`src/rtl/mux4_rr_scheduler.sv`:
```
// ============================================================================
// Module   : mux4_rr_scheduler
// Brief    : Round-robin, slot-bounded scheduler driving a 4:1 mux select
//            and forwarding the granted channel's data as a registered stream.
// Revision : 1.0 - initial release
// ============================================================================
`default_nettype none

module mux4_rr_scheduler #(
  parameter int DATA_W   = 1,
  parameter int SLOT_LEN = 4
) (
  input  logic                  clk,
  input  logic                  rst,
  input  logic [3:0]            i_req,
  input  logic [4*DATA_W-1:0]   i_in,
  output logic                  o_s1,
  output logic                  o_s0,
  output logic [3:0]            o_gnt,
  output logic [DATA_W-1:0]     o_y,
  output logic                  o_y_valid
);

  localparam int                CNT_W       = (SLOT_LEN > 1) ? $clog2(SLOT_LEN) : 1;
  localparam logic [CNT_W-1:0]  C_SLOT_LAST = CNT_W'(SLOT_LEN - 1);

  typedef enum logic [0:0] {IDLE = 1'b0, GRANT = 1'b1} state_t;

  state_t              r_state;
  logic [1:0]          r_ptr;
  logic [1:0]          r_cur;
  logic [3:0]          r_gnt;
  logic [CNT_W-1:0]    r_slot_cnt;
  logic [DATA_W-1:0]   r_y;
  logic                r_y_valid;

  logic                w_end;
  logic [1:0]          w_scan_base;
  logic [1:0]          w_idx;
  logic [1:0]          w_win;
  logic                w_found;
  logic [DATA_W-1:0]   w_data_cur;

  assign w_end       = (r_state == GRANT) && (!i_req[r_cur] || (r_slot_cnt == C_SLOT_LAST));
  // On a grant end the holder drops to lowest priority by scanning from cur+1.
  assign w_scan_base = (r_state == GRANT) ? r_cur + 2'd1 : r_ptr;
  assign w_data_cur  = i_in[r_cur*DATA_W +: DATA_W];

  always_comb begin
    w_found = 1'b0;
    w_win   = 2'd0;
    w_idx   = 2'd0;
    for (int i = 3; i >= 0; i--) begin
      w_idx = w_scan_base + 2'(i);
      if (i_req[w_idx]) begin
        w_found = 1'b1;
        w_win   = w_idx;
      end
    end
  end

  always_ff @(posedge clk) begin
    if (rst) begin
      r_state    <= IDLE;
      r_ptr      <= 2'd0;
      r_cur      <= 2'd0;
      r_gnt      <= 4'd0;
      r_slot_cnt <= '0;
      r_y        <= '0;
      r_y_valid  <= 1'b0;
    end else begin
      case (r_state)
        IDLE: begin
          r_y_valid <= 1'b0;
          if (w_found) begin
            r_state    <= GRANT;
            r_gnt      <= 4'(4'b0001 << w_win);
            r_cur      <= w_win;
            r_slot_cnt <= '0;
          end
        end
        GRANT: begin
          r_y       <= w_data_cur;
          r_y_valid <= i_req[r_cur];
          if (w_end) begin
            r_ptr <= r_cur + 2'd1;
            if (w_found) begin
              r_gnt      <= 4'(4'b0001 << w_win);
              r_cur      <= w_win;
              r_slot_cnt <= '0;
            end else begin
              r_state <= IDLE;
              r_gnt   <= 4'd0;
            end
          end else begin
            r_slot_cnt <= r_slot_cnt + CNT_W'(1);
          end
        end
        default: r_state <= IDLE;
      endcase
    end
  end

  assign o_s1      = r_cur[1];
  assign o_s0      = r_cur[0];
  assign o_gnt     = r_gnt;
  assign o_y       = r_y;
  assign o_y_valid = r_y_valid;

endmodule

`default_nettype wire

```
`config.mk`:
```
export PLATFORM = asap7
export DESIGN_NAME = mux4_rr_scheduler
export DESIGN_NICKNAME = d
export VERILOG_FILES = /design/src/rtl/mux4_rr_scheduler.sv
export SDC_FILE = /design/constraint.sdc
export NUM_CORES = 1
export LEC_CHECK = 0
export CAP_MARGIN = 15
export CORE_MARGIN = 1
export CORE_UTILIZATION = 65
export CORNER = BC
export CTS_BUF_LIST = BUFx4_ASAP7_75t_R BUFx8_ASAP7_75t_R
export DETAILED_ROUTE_END_ITERATION = 8
export DONT_BUFFER_PORTS = 1
export GPL_TIMING_DRIVEN = 0
export PLACE_DENSITY = 0.89
export SLEW_MARGIN = 0
export SYNTH_ARGS = -nofsm -noshare
export SYNTH_HDL_FRONTEND = slang
export SYNTH_SLANG_ARGS = --single-unit
```
`constraint.sdc`:
```
# times in ps, capacitances in fF
create_clock -name clk -period 390 [get_ports clk]
set_clock_uncertainty 15 [all_clocks]
set_input_delay 39 -clock clk [delete_from_list [all_inputs] [get_ports clk]]
set_output_delay 39 -clock clk [all_outputs]
set_load 5 [all_outputs]
```
==> impl_metrics.ini, run 1 <==
[run_status]
outcome = completed

[yosys]
synth_top_area_share_pct = 30.4
netlist_instances = 103
synth_nets = 113
ys.flop_type = DFFHQNx1
avgSynthCellArea_um2 = 0.121
synthTopCellsByArea = DFFHQNx1, OA211x2, NOR2x1, AO32x1, AOI211x1
async_flop_share_pct = 0
yosys.cell_types.count = 28
ys_warn_count = 1
synth.cell_area_um2 = 12.5
synth_top_area_cell = DFFHQNx1
synth-seq-cells = 13
ys_seq_area_share_pct = 30.4

[grt]
grt_pass1_vias = 921
overflow = 0
grt_use_total_pct = 7.21
grt_pass1_wl_um = 392
grt_max_degree = 11

[min_path]
hold_path.class = in -> reg

[sta]
setup_tns_ps = 0
maxSlewViolCount = 0
min_period_ps = 213
rsz0062_at_grt = false
whs_ps = 0.673
max_freq_mhz = 4700
finalSetupViolCount = 0
relSlewSlack_pct = 82.2
hold_viol_final = 0
period_share_pct = 54.5
tightest_slew_ps = 57.1

[clock_tree]
cts_max_level = 1
root_buffer = BUFx4
clock-sinks = 13
postCtsSetupRepairBufs = 0
ctsResizeCount = 0
cts.path.max_buffers = 2
clkLatencyLatePin_ps = 36
tritoncts = built
cts_buffers = 3
cts.clk_slew.worst_paths_ps = 13
cts_hold_buf = 0

[routing]
drc_errors = 0
viasPerCell = 6.63
wl_per_cell_um = 1.61
wl_um = 220
m3WireLength_um = 108
routed-via-count = 908
drt_iter0_markers = 5
drt_pass1_iterations = 4
drt-m2-wl_um = 75
drtAntennaViolNets = 0
m4WireLength_um = 19

[critical_path]
startpoint = r_cur[0]
reg2regPathDepth = 5
required_ps = 409
slowest_delay_ps = 60
rrSetupSlack_ps = 177
end_kind = register
crit_chain = INVx5 -> OA211x2 -> OR4x2 -> AND3x2 -> AO32x1
arrival_ps = 232
worstPathMaxFanout = 6
worstSetupStartpointType = register
worstReg2RegEnd = o_gnt[3]
rr_startpoint = r_cur[0]
criticalPathCategory = reg -> reg
worst_path_max_delay_cell = DFFHQNx1
cp-endpoint = o_gnt[3]

[power_and_ir_drop]
vdd.ir_drop.worst_v = 0.00403
switching_share_pct = 34.0
power_density_mw_per_mm2 = 12300
p_total_mw = 0.169
p_leak_nw = 7.84
p_int_mw = 0.111
power_frac_comb_pct = 36.1
pwr-share-seq_pct = 39.6
p_sw_mw = 0.0574
clkPwrFrac_pct = 24.3

[job]
drv_cap = 0

[layout]
finalNetCount = 118
final_cell_area_um2 = 13.7
diodes = 0
final_cell_mix = INVx1, DFFHQNx1, NOR2x1
mostFrequentLayoutCell = INVx1
area_growth_pct = 10.3
fin_util_pct = 78.5
layout-drive-gt1-share_pct = 33.6

[placement]
place_area_um2 = 13.3
dpl.hpwl_um = 180
place_congestion = 0.490
io_buffers = 0

[die]
ioPinCount = 18
rows = 15
die_area_um2 = 40.7
die_y_um = 6.38
die_x_um = 6.38
start_util_pct = 71.2
core_um2 = 17.5
==> synth_stat cells (all sizes together), types with 2 or more instances <==
library cell and count:
INV 18, DFFHQN 13, NOR2 9, OA211 8
AND2 6, AO21 6, AO32 6, NAND2 6
OR2 6, AOI211 4, BUF 3, OR4 3
AND4 2, AOI21 2, NOR3 2, OR3 2
==> routing by layer <==
layer  part of all wire, %  GRT usage [%]  vias to the layer above
M5                     7.3           3.23                        0
M4                     8.6           2.45                       19
M2                      34           14.4                      462
M7                       0              0                        -
M3                      49           15.1                       58
M1                       -              -                      369
M6                       0              0                        0
==> through the flow <==
| stage | instances | setup WS [ps] |
|---|---|---|
| floorplan | 103 | 186 |
| global placement | 133 | 175 |
| detailed placement | 133 | 174 |
| CTS | 137 | 180 |
| global route | 137 | 173 |
| finish | 137 | 177 |
==> power by group through the flow <==
stage	logic, mW	clock network, mW	registers (mW)
final	0.0610	0.0410	0.0668
after global routing	0.0637	0.0422	0.0672
after CTS	0.0608	0.0409	0.0668
after detailed placement	0.0607	0	0.0684
after global placement	0.0599	0	0.0681
after floorplan	0.0564	0	0.0674
==> how the worst min path moves through the flow <==
stage | cells after the start | end | slack (ps) | startpoint
after floorplan | 1 | r_ptr[0] | 27 | r_ptr[0]
after global placement | 1 | r_ptr[1] | 30 | r_ptr[1]
after detailed placement | 2 | o_gnt[1] | 32 | o_gnt[1]
after CTS | 2 | r_slot_cnt[0] | 1 | rst
after global routing | 2 | r_slot_cnt[0] | 1 | rst
final | 2 | r_slot_cnt[0] | 0.7 | rst
==> worst max-delay path: cells and delay by family (launching register included) <==
kind | cells | cell delay [ps]
AOI/OAI and AO/OA | 2 | 60
buffers and inverters | 1 | 15
DFF | 1 | 60
and+or+nand+nor | 2 | 58
==> cells by family (layout without fill, tap and decap cells) <==
kind of cell | count (synthesis) | count (layout) | share of synthesized area (%)
buffers and inverters | 21 | 25 | 9.48
AOI/OAI and AO/OA | 31 | 31 | 30.7
xor gates and xnor gates | 1 | 1 | 1.29
DFF | 13 | 13 | 30.4
and+or+nand+nor | 37 | 37 | 28.1
==> registers in the layout, summed over array words and instances (netlist names) <==
register and cells:
r_ptr 2, o_y_valid 1, o_gnt 4, o_y 1
r_state 1, r_cur 2, r_slot_cnt 2
==> area by class of cell <==
type,instances,area [µm²]
Buffer,3,0.321
Clock buffer,4,0.408
Fill cell,85,3.76
Inverter,18,0.860
Multi-Input combinational cell,69,7.48
Sequential cell,13,3.79
Tap cell,30,0.875
(Power assumes the default switching activity.)
==> inputs of run 2 (changes only) <==
--- a/config.mk
+++ b/config.mk
@@ -7,13 +7,13 @@
 export LEC_CHECK = 0
 export CAP_MARGIN = 15
 export CORE_MARGIN = 1
-export CORE_UTILIZATION = 65
+export CORE_UTILIZATION = 57
 export CORNER = BC
 export CTS_BUF_LIST = BUFx4_ASAP7_75t_R BUFx8_ASAP7_75t_R
 export DETAILED_ROUTE_END_ITERATION = 8
 export DONT_BUFFER_PORTS = 1
 export GPL_TIMING_DRIVEN = 0
-export PLACE_DENSITY = 0.89
+export PLACE_DENSITY = 0.83
 export SLEW_MARGIN = 0
 export SYNTH_ARGS = -nofsm -noshare
 export SYNTH_HDL_FRONTEND = slang
==> constraint.sdc (replaced) <==
# times in ps, capacitances in fF
create_clock -name clk -period 180 [get_ports clk]
set_clock_uncertainty 15 [all_clocks]
set_input_delay 18 -clock clk [delete_from_list [all_inputs] [get_ports clk]]
set_output_delay 18 -clock clk [all_outputs]
set_load 5 [all_outputs]
==> run 2 against run 1 <==
  * Utilization fell by 9.1 points
  * Die area rose by 9.5%
  * The flow now finishes with violations (negative setup slack)
  * Combinational power rose by 140%
  * Critical path depth did not move
  * Worst hold slack improved by 0.53 ps
==> impl_metrics.ini, run 2 (synthesis gave the netlist of run 1 again) <==
[run_status]
outcome = finished, violations left
violations = negative setup slack

[die]
start_util_pct = 58.4
die_area_um2 = 44.5
core_um2 = 21.3
die_y_um = 6.67
ioPinCount = 18
die_x_um = 6.67
rows = 17

[job]
drv_cap = 0

[sta]
setup_tns_ps = -135
finalSetupViolCount = 11
relSlewSlack_pct = 86.7
tightest_slew_ps = 42.5
period_share_pct = 110
layout_setup_ws_ps = -17.2
maxSlewViolCount = 0
rsz0062_at_grt = true
hold_viol_final = 0
min_period_ps = 197
max_freq_mhz = 5070

[critical_path]
criticalPathCategory = reg -> reg
required_ps = 198
end_kind = register
rrSetupSlack_ps = -17
worstSetupStartpointType = register
arrival_ps = 215
worstPathMaxFanout = 6

[layout]
final_cell_mix = INVx1, DFFHQNx1, NOR2x1
final_cell_area_um2 = 14.8
final_cells = 152
area_growth_pct = 18.9
regArea_um2 = 3.82
layout-drive-gt1-share_pct = 41.5
diodes = 0
multiInputGateArea_um2 = 7.48
largest_reg_flops = 4
finalNetCount = 129
nFillCells = 106
mostFrequentLayoutCell = INVx1

[placement]
place_congestion = 0.490
dp_slack_ps = -25.6
dp_cells = 137
io_buffers = 0
place_area_um2 = 13.5
dpl.hpwl_um = 180

[routing]
wl_per_cell_um = 1.60
drc_errors = 0
routed-via-count = 1006
drt_iter0_markers = 27
drt_pass1_iterations = 2
drtAntennaViolNets = 0
wl_um = 243
viasPerCell = 6.62

[clock_tree]
cts_max_level = 1
clkLatencyLatePin_ps = 36
root_buffer = BUFx4
cts.clk_slew.worst_paths_ps = 12
cts_buffers = 3
clock-sinks = 13
cts.path.max_buffers = 2
tritoncts = built

[power_and_ir_drop]
p_total_mw = 0.377
p_leak_nw = 8.64
power_density_mw_per_mm2 = 25500
vdd.ir_drop.worst_v = 0.00987

[min_path]
hold_path.class = in -> reg

[grt]
grt_pass1_wl_um = 401
overflow = 0
grt_pass1_vias = 950
grt_use_total_pct = 7.19
grt_max_degree = 11
==> run 2: cell types whose count changed in the layout (fill, tap and decap cells not counted) <==
cell      change
BUFx2         +7
BUFx3         +3
DFFHQNx1      -2
DFFHQNx2      +2
BUFx6f        +1
==> run 2: report_power, final <==
group,internal [mW],switching (mW),leakage [nW]
registers,0.131,0.0140,2.17
logic,0.0674,0.0780,6.17
clock network,0.0528,0.0343,0.304
total,0.251,0.126,8.64
==> run 2: what timing repair did <==
| action | 4_1_cts | 5_1_grt |
|---|---|---|
| setup buffers | 2 | 2 |
| hold buffers | 7 | 0 |
| endpoints found under the setup margin | 8 | 10 |
| pin swaps | 5 | 3 |
| resized for setup | 2 | 1 |
| endpoints found under the hold margin | 10 | 0 |
==> run 2: final cells by class <==
class / count / area share [%]
inverter: 18 / 5.81
clock buffer: 4 / 2.76
multi-input combinational: 69 / 50.5
sequential: 13 / 25.8
buffer: 3 / 2.56
timing repair buffer: 11 / 5.81
tap: 34 / 6.70
==> run 2: per-layer routing <==
layer / GRT usage [%] / wire length, µm / vias to the layer above
M7: 0 / 0 / -
M1: - / - / 391
M6: 0 / 0 / 0
M5: 2.39 / 11 / 0
M3: 15.9 / 127 / 61
M4: 2.62 / 22 / 16
M2: 13.9 / 81 / 538
==> run 2: per-stage QoR <==
| stage | utilization, % | hold WS (ps) |
|---|---|---|
| after floorplan | - | 16.4 |
| after global routing | 69.4 | 1.64 |
| after detailed placement | 63.1 | 18.9 |
| after CTS | 68.5 | 0.252 |
| final | 69.4 | 1.20 |
| after global placement | 63.1 | 18.6 |
==> run 2: critical path: stages, from the launching register on <==
cell and delay (ps):
DFFHQNx2 53, INVx5 13, OA211x2 30, OR4x2 37, AO21x1 18, OA211x2 25
==> run 2: final timing paths <==
check	start	to	depth (start not counted)
setup / recovery	r_cur[0]	r_cur[0]	5
hold / removal	i_req[0]	o_gnt[3]	3
setup reg to reg	r_cur[0]	r_cur[0]	5
hold reg to reg	r_ptr[1]	r_ptr[1]	1
==> inputs of run 3 (changes only) <==
--- a/config.mk
+++ b/config.mk
@@ -14,6 +14,7 @@
 export DONT_BUFFER_PORTS = 1
 export GPL_TIMING_DRIVEN = 0
 export PLACE_DENSITY = 0.83
+export SETUP_SLACK_MARGIN = 40.0
 export SLEW_MARGIN = 0
 export SYNTH_ARGS = -nofsm -noshare
 export SYNTH_HDL_FRONTEND = slang
==> run 3 against run 2 <==
  * The run still ends with negative setup slack unresolved
  * Clock-buffer cell count stayed put
  * Combinational power hardly changed
  * Clock power is 0.6% higher
  * Sequential share of layout area is 0.13 points lower
  * First-iteration DRC count is 52% lower
  * Routed wire length is 2.9% lower
  * Worst setup slack worse by 0.21 ps
  * Final cell count stayed put
  * Power is 0.77% higher
  * Non-clock buffer count stayed put
  * Sequential power hardly changed
  * Worst hold slack worse by 0.16 ps
  * Critical path type unchanged
==> impl_metrics.ini, run 3 (synthesis gave the netlist of run 1 again) <==
[run_status]
outcome = finished, violations left
violations = negative setup slack

[clock_tree]
cts_buffers = 3
cts.clk_slew.worst_paths_ps = 13
tritoncts = built
clkLatencyLatePin_ps = 36
root_buffer = BUFx4
cts_max_level = 1
clock-sinks = 13
cts.path.max_buffers = 2

[power_and_ir_drop]
vdd.ir_drop.worst_v = 0.0103
power_density_mw_per_mm2 = 25600
p_leak_nw = 8.80

[critical_path]
cp_num_buf_inv = 2
required_ps = 189
crit_cells = 6
criticalPathCategory = reg -> reg
crit_chain = INVx5 -> OA211x2 -> BUFx3 -> OR3x1 -> OR2x2 -> AOI211x1
end_kind = register
worstPathMaxFanout = 6
arrival_ps = 206
worst_path_max_delay_cell = DFFHQNx2
reg2regPathDepth = 6
worstSetupStartpointType = register
path_delay_family = flip-flops
slowest_delay_ps = 54

[sta]
max_freq_mhz = 5070
tightest_slew_ps = 42.0
relSlewSlack_pct = 86.9
rsz0062_at_grt = true
layout_setup_ws_ps = -17.4
maxSlewViolCount = 0
setup_tns_ps = -145
period_share_pct = 110
finalSetupViolCount = 11
hold_viol_final = 0
min_period_ps = 197

[grt]
grt_max_degree = 11
grt_pass1_vias = 938
grt.m2_usage_pct = 12.5
grt_use_total_pct = 6.93
grt_pass1_wl_um = 380
overflow = 0
grt_busiest_layer = M3
use_m4_pct = 3.50
grt_use_m3_pct = 15.4

[die]
core_um2 = 21.3
start_util_pct = 58.4
die_x_um = 6.67
die_y_um = 6.67
die_area_um2 = 44.5
rows = 17
ioPinCount = 18

[layout]
fin_util_pct = 69.8
final_cells = 152
largest_reg_flops = 4
finalNetCount = 129
area_growth_pct = 19.4
final_cell_mix = INVx1, DFFHQNx1, NOR2x1
mostFrequentLayoutCell = INVx1
diodes = 0
nFillCells = 114
regArea_um2 = 3.82
final_cell_area_um2 = 14.9
multiInputGateArea_um2 = 7.48
layout-drive-gt1-share_pct = 41.5

[routing]
viasPerCell = 6.53
wl_per_cell_um = 1.55
drtAntennaViolNets = 0
m4WireLength_um = 26
routed-via-count = 992
drc_errors = 0
wl_um = 236
m3WireLength_um = 119
drt-m2-wl_um = 78
drt_iter0_markers = 13
drt_pass1_iterations = 4

[placement]
dp_cells = 137
place_congestion = 0.486
dpl.hpwl_um = 174
io_buffers = 0
place_area_um2 = 13.5
dp_slack_ps = -23.2

[job]
drv_cap = 0

[min_path]
hold_path_depth = 3
hold_path.class = in -> reg
[run 3: path summary, 6_finish.rpt]
path	startpoint	endpoint	slack, ps
worst max-delay path	r_cur[0]	r_slot_cnt[1]	-17
worst min-delay path	i_req[0]	o_gnt[3]	1
worst max register to register	r_cur[0]	r_slot_cnt[1]	-17
worst min register to register	r_ptr[0]	r_ptr[0]	31
[run 3: layer usage]
metal	vias to the layer above	share of wire, %
M5	0	4.7
M1	391	-
M2	516	33
M4	14	11
M7	-	0
M3	71	50
M6	0	0
[run 3: worst register-to-register path: stages (launching register included)]
cell and delay, ps:
DFFHQNx2 54, INVx5 13, OA211x2 30, BUFx3 15
OR3x1 25, OR2x2 21, AOI211x1 12
[run 3: final cells by class]
type | count | area share [%]
multi-input combinational | 69 | 50.3
sequential | 13 | 25.7
tap | 34 | 6.67
inverter | 18 | 6.18
timing repair buffer | 11 | 5.88
clock buffer | 4 | 2.75
buffer | 3 | 2.55
[run 3: per-stage QoR]
| step | hold slack (ps) | total power [mW] |
|---|---|---|
| finish | 1.04 | 0.380 |
| global route | 1.13 | 0.390 |
| CTS | 0.831 | 0.377 |
| detailed placement | 19.6 | 0.279 |
| global placement | 18.7 | 0.278 |
| floorplan | 16.4 | 0.268 |
[run 3: power by group]
| part | leakage, nW | switching [mW] | total, mW | internal (mW) |
|---|---|---|---|---|
| clock | 0.304 | 0.0348 | 0.0876 | 0.0528 |
| combinational | 6.32 | 0.0789 | 0.148 | 0.0691 |
| sequential | 2.17 | 0.0140 | 0.145 | 0.131 |
| total | 8.80 | 0.128 | 0.380 | 0.253 |
[run 3: repair_timing]
action,in CTS,in global routing
setup buffers,4,1
gates resized for setup,5,2
hold endpoints to repair,9,0
endpoints found under the setup margin,14,14
pin swaps,12,8
hold buffers,6,0
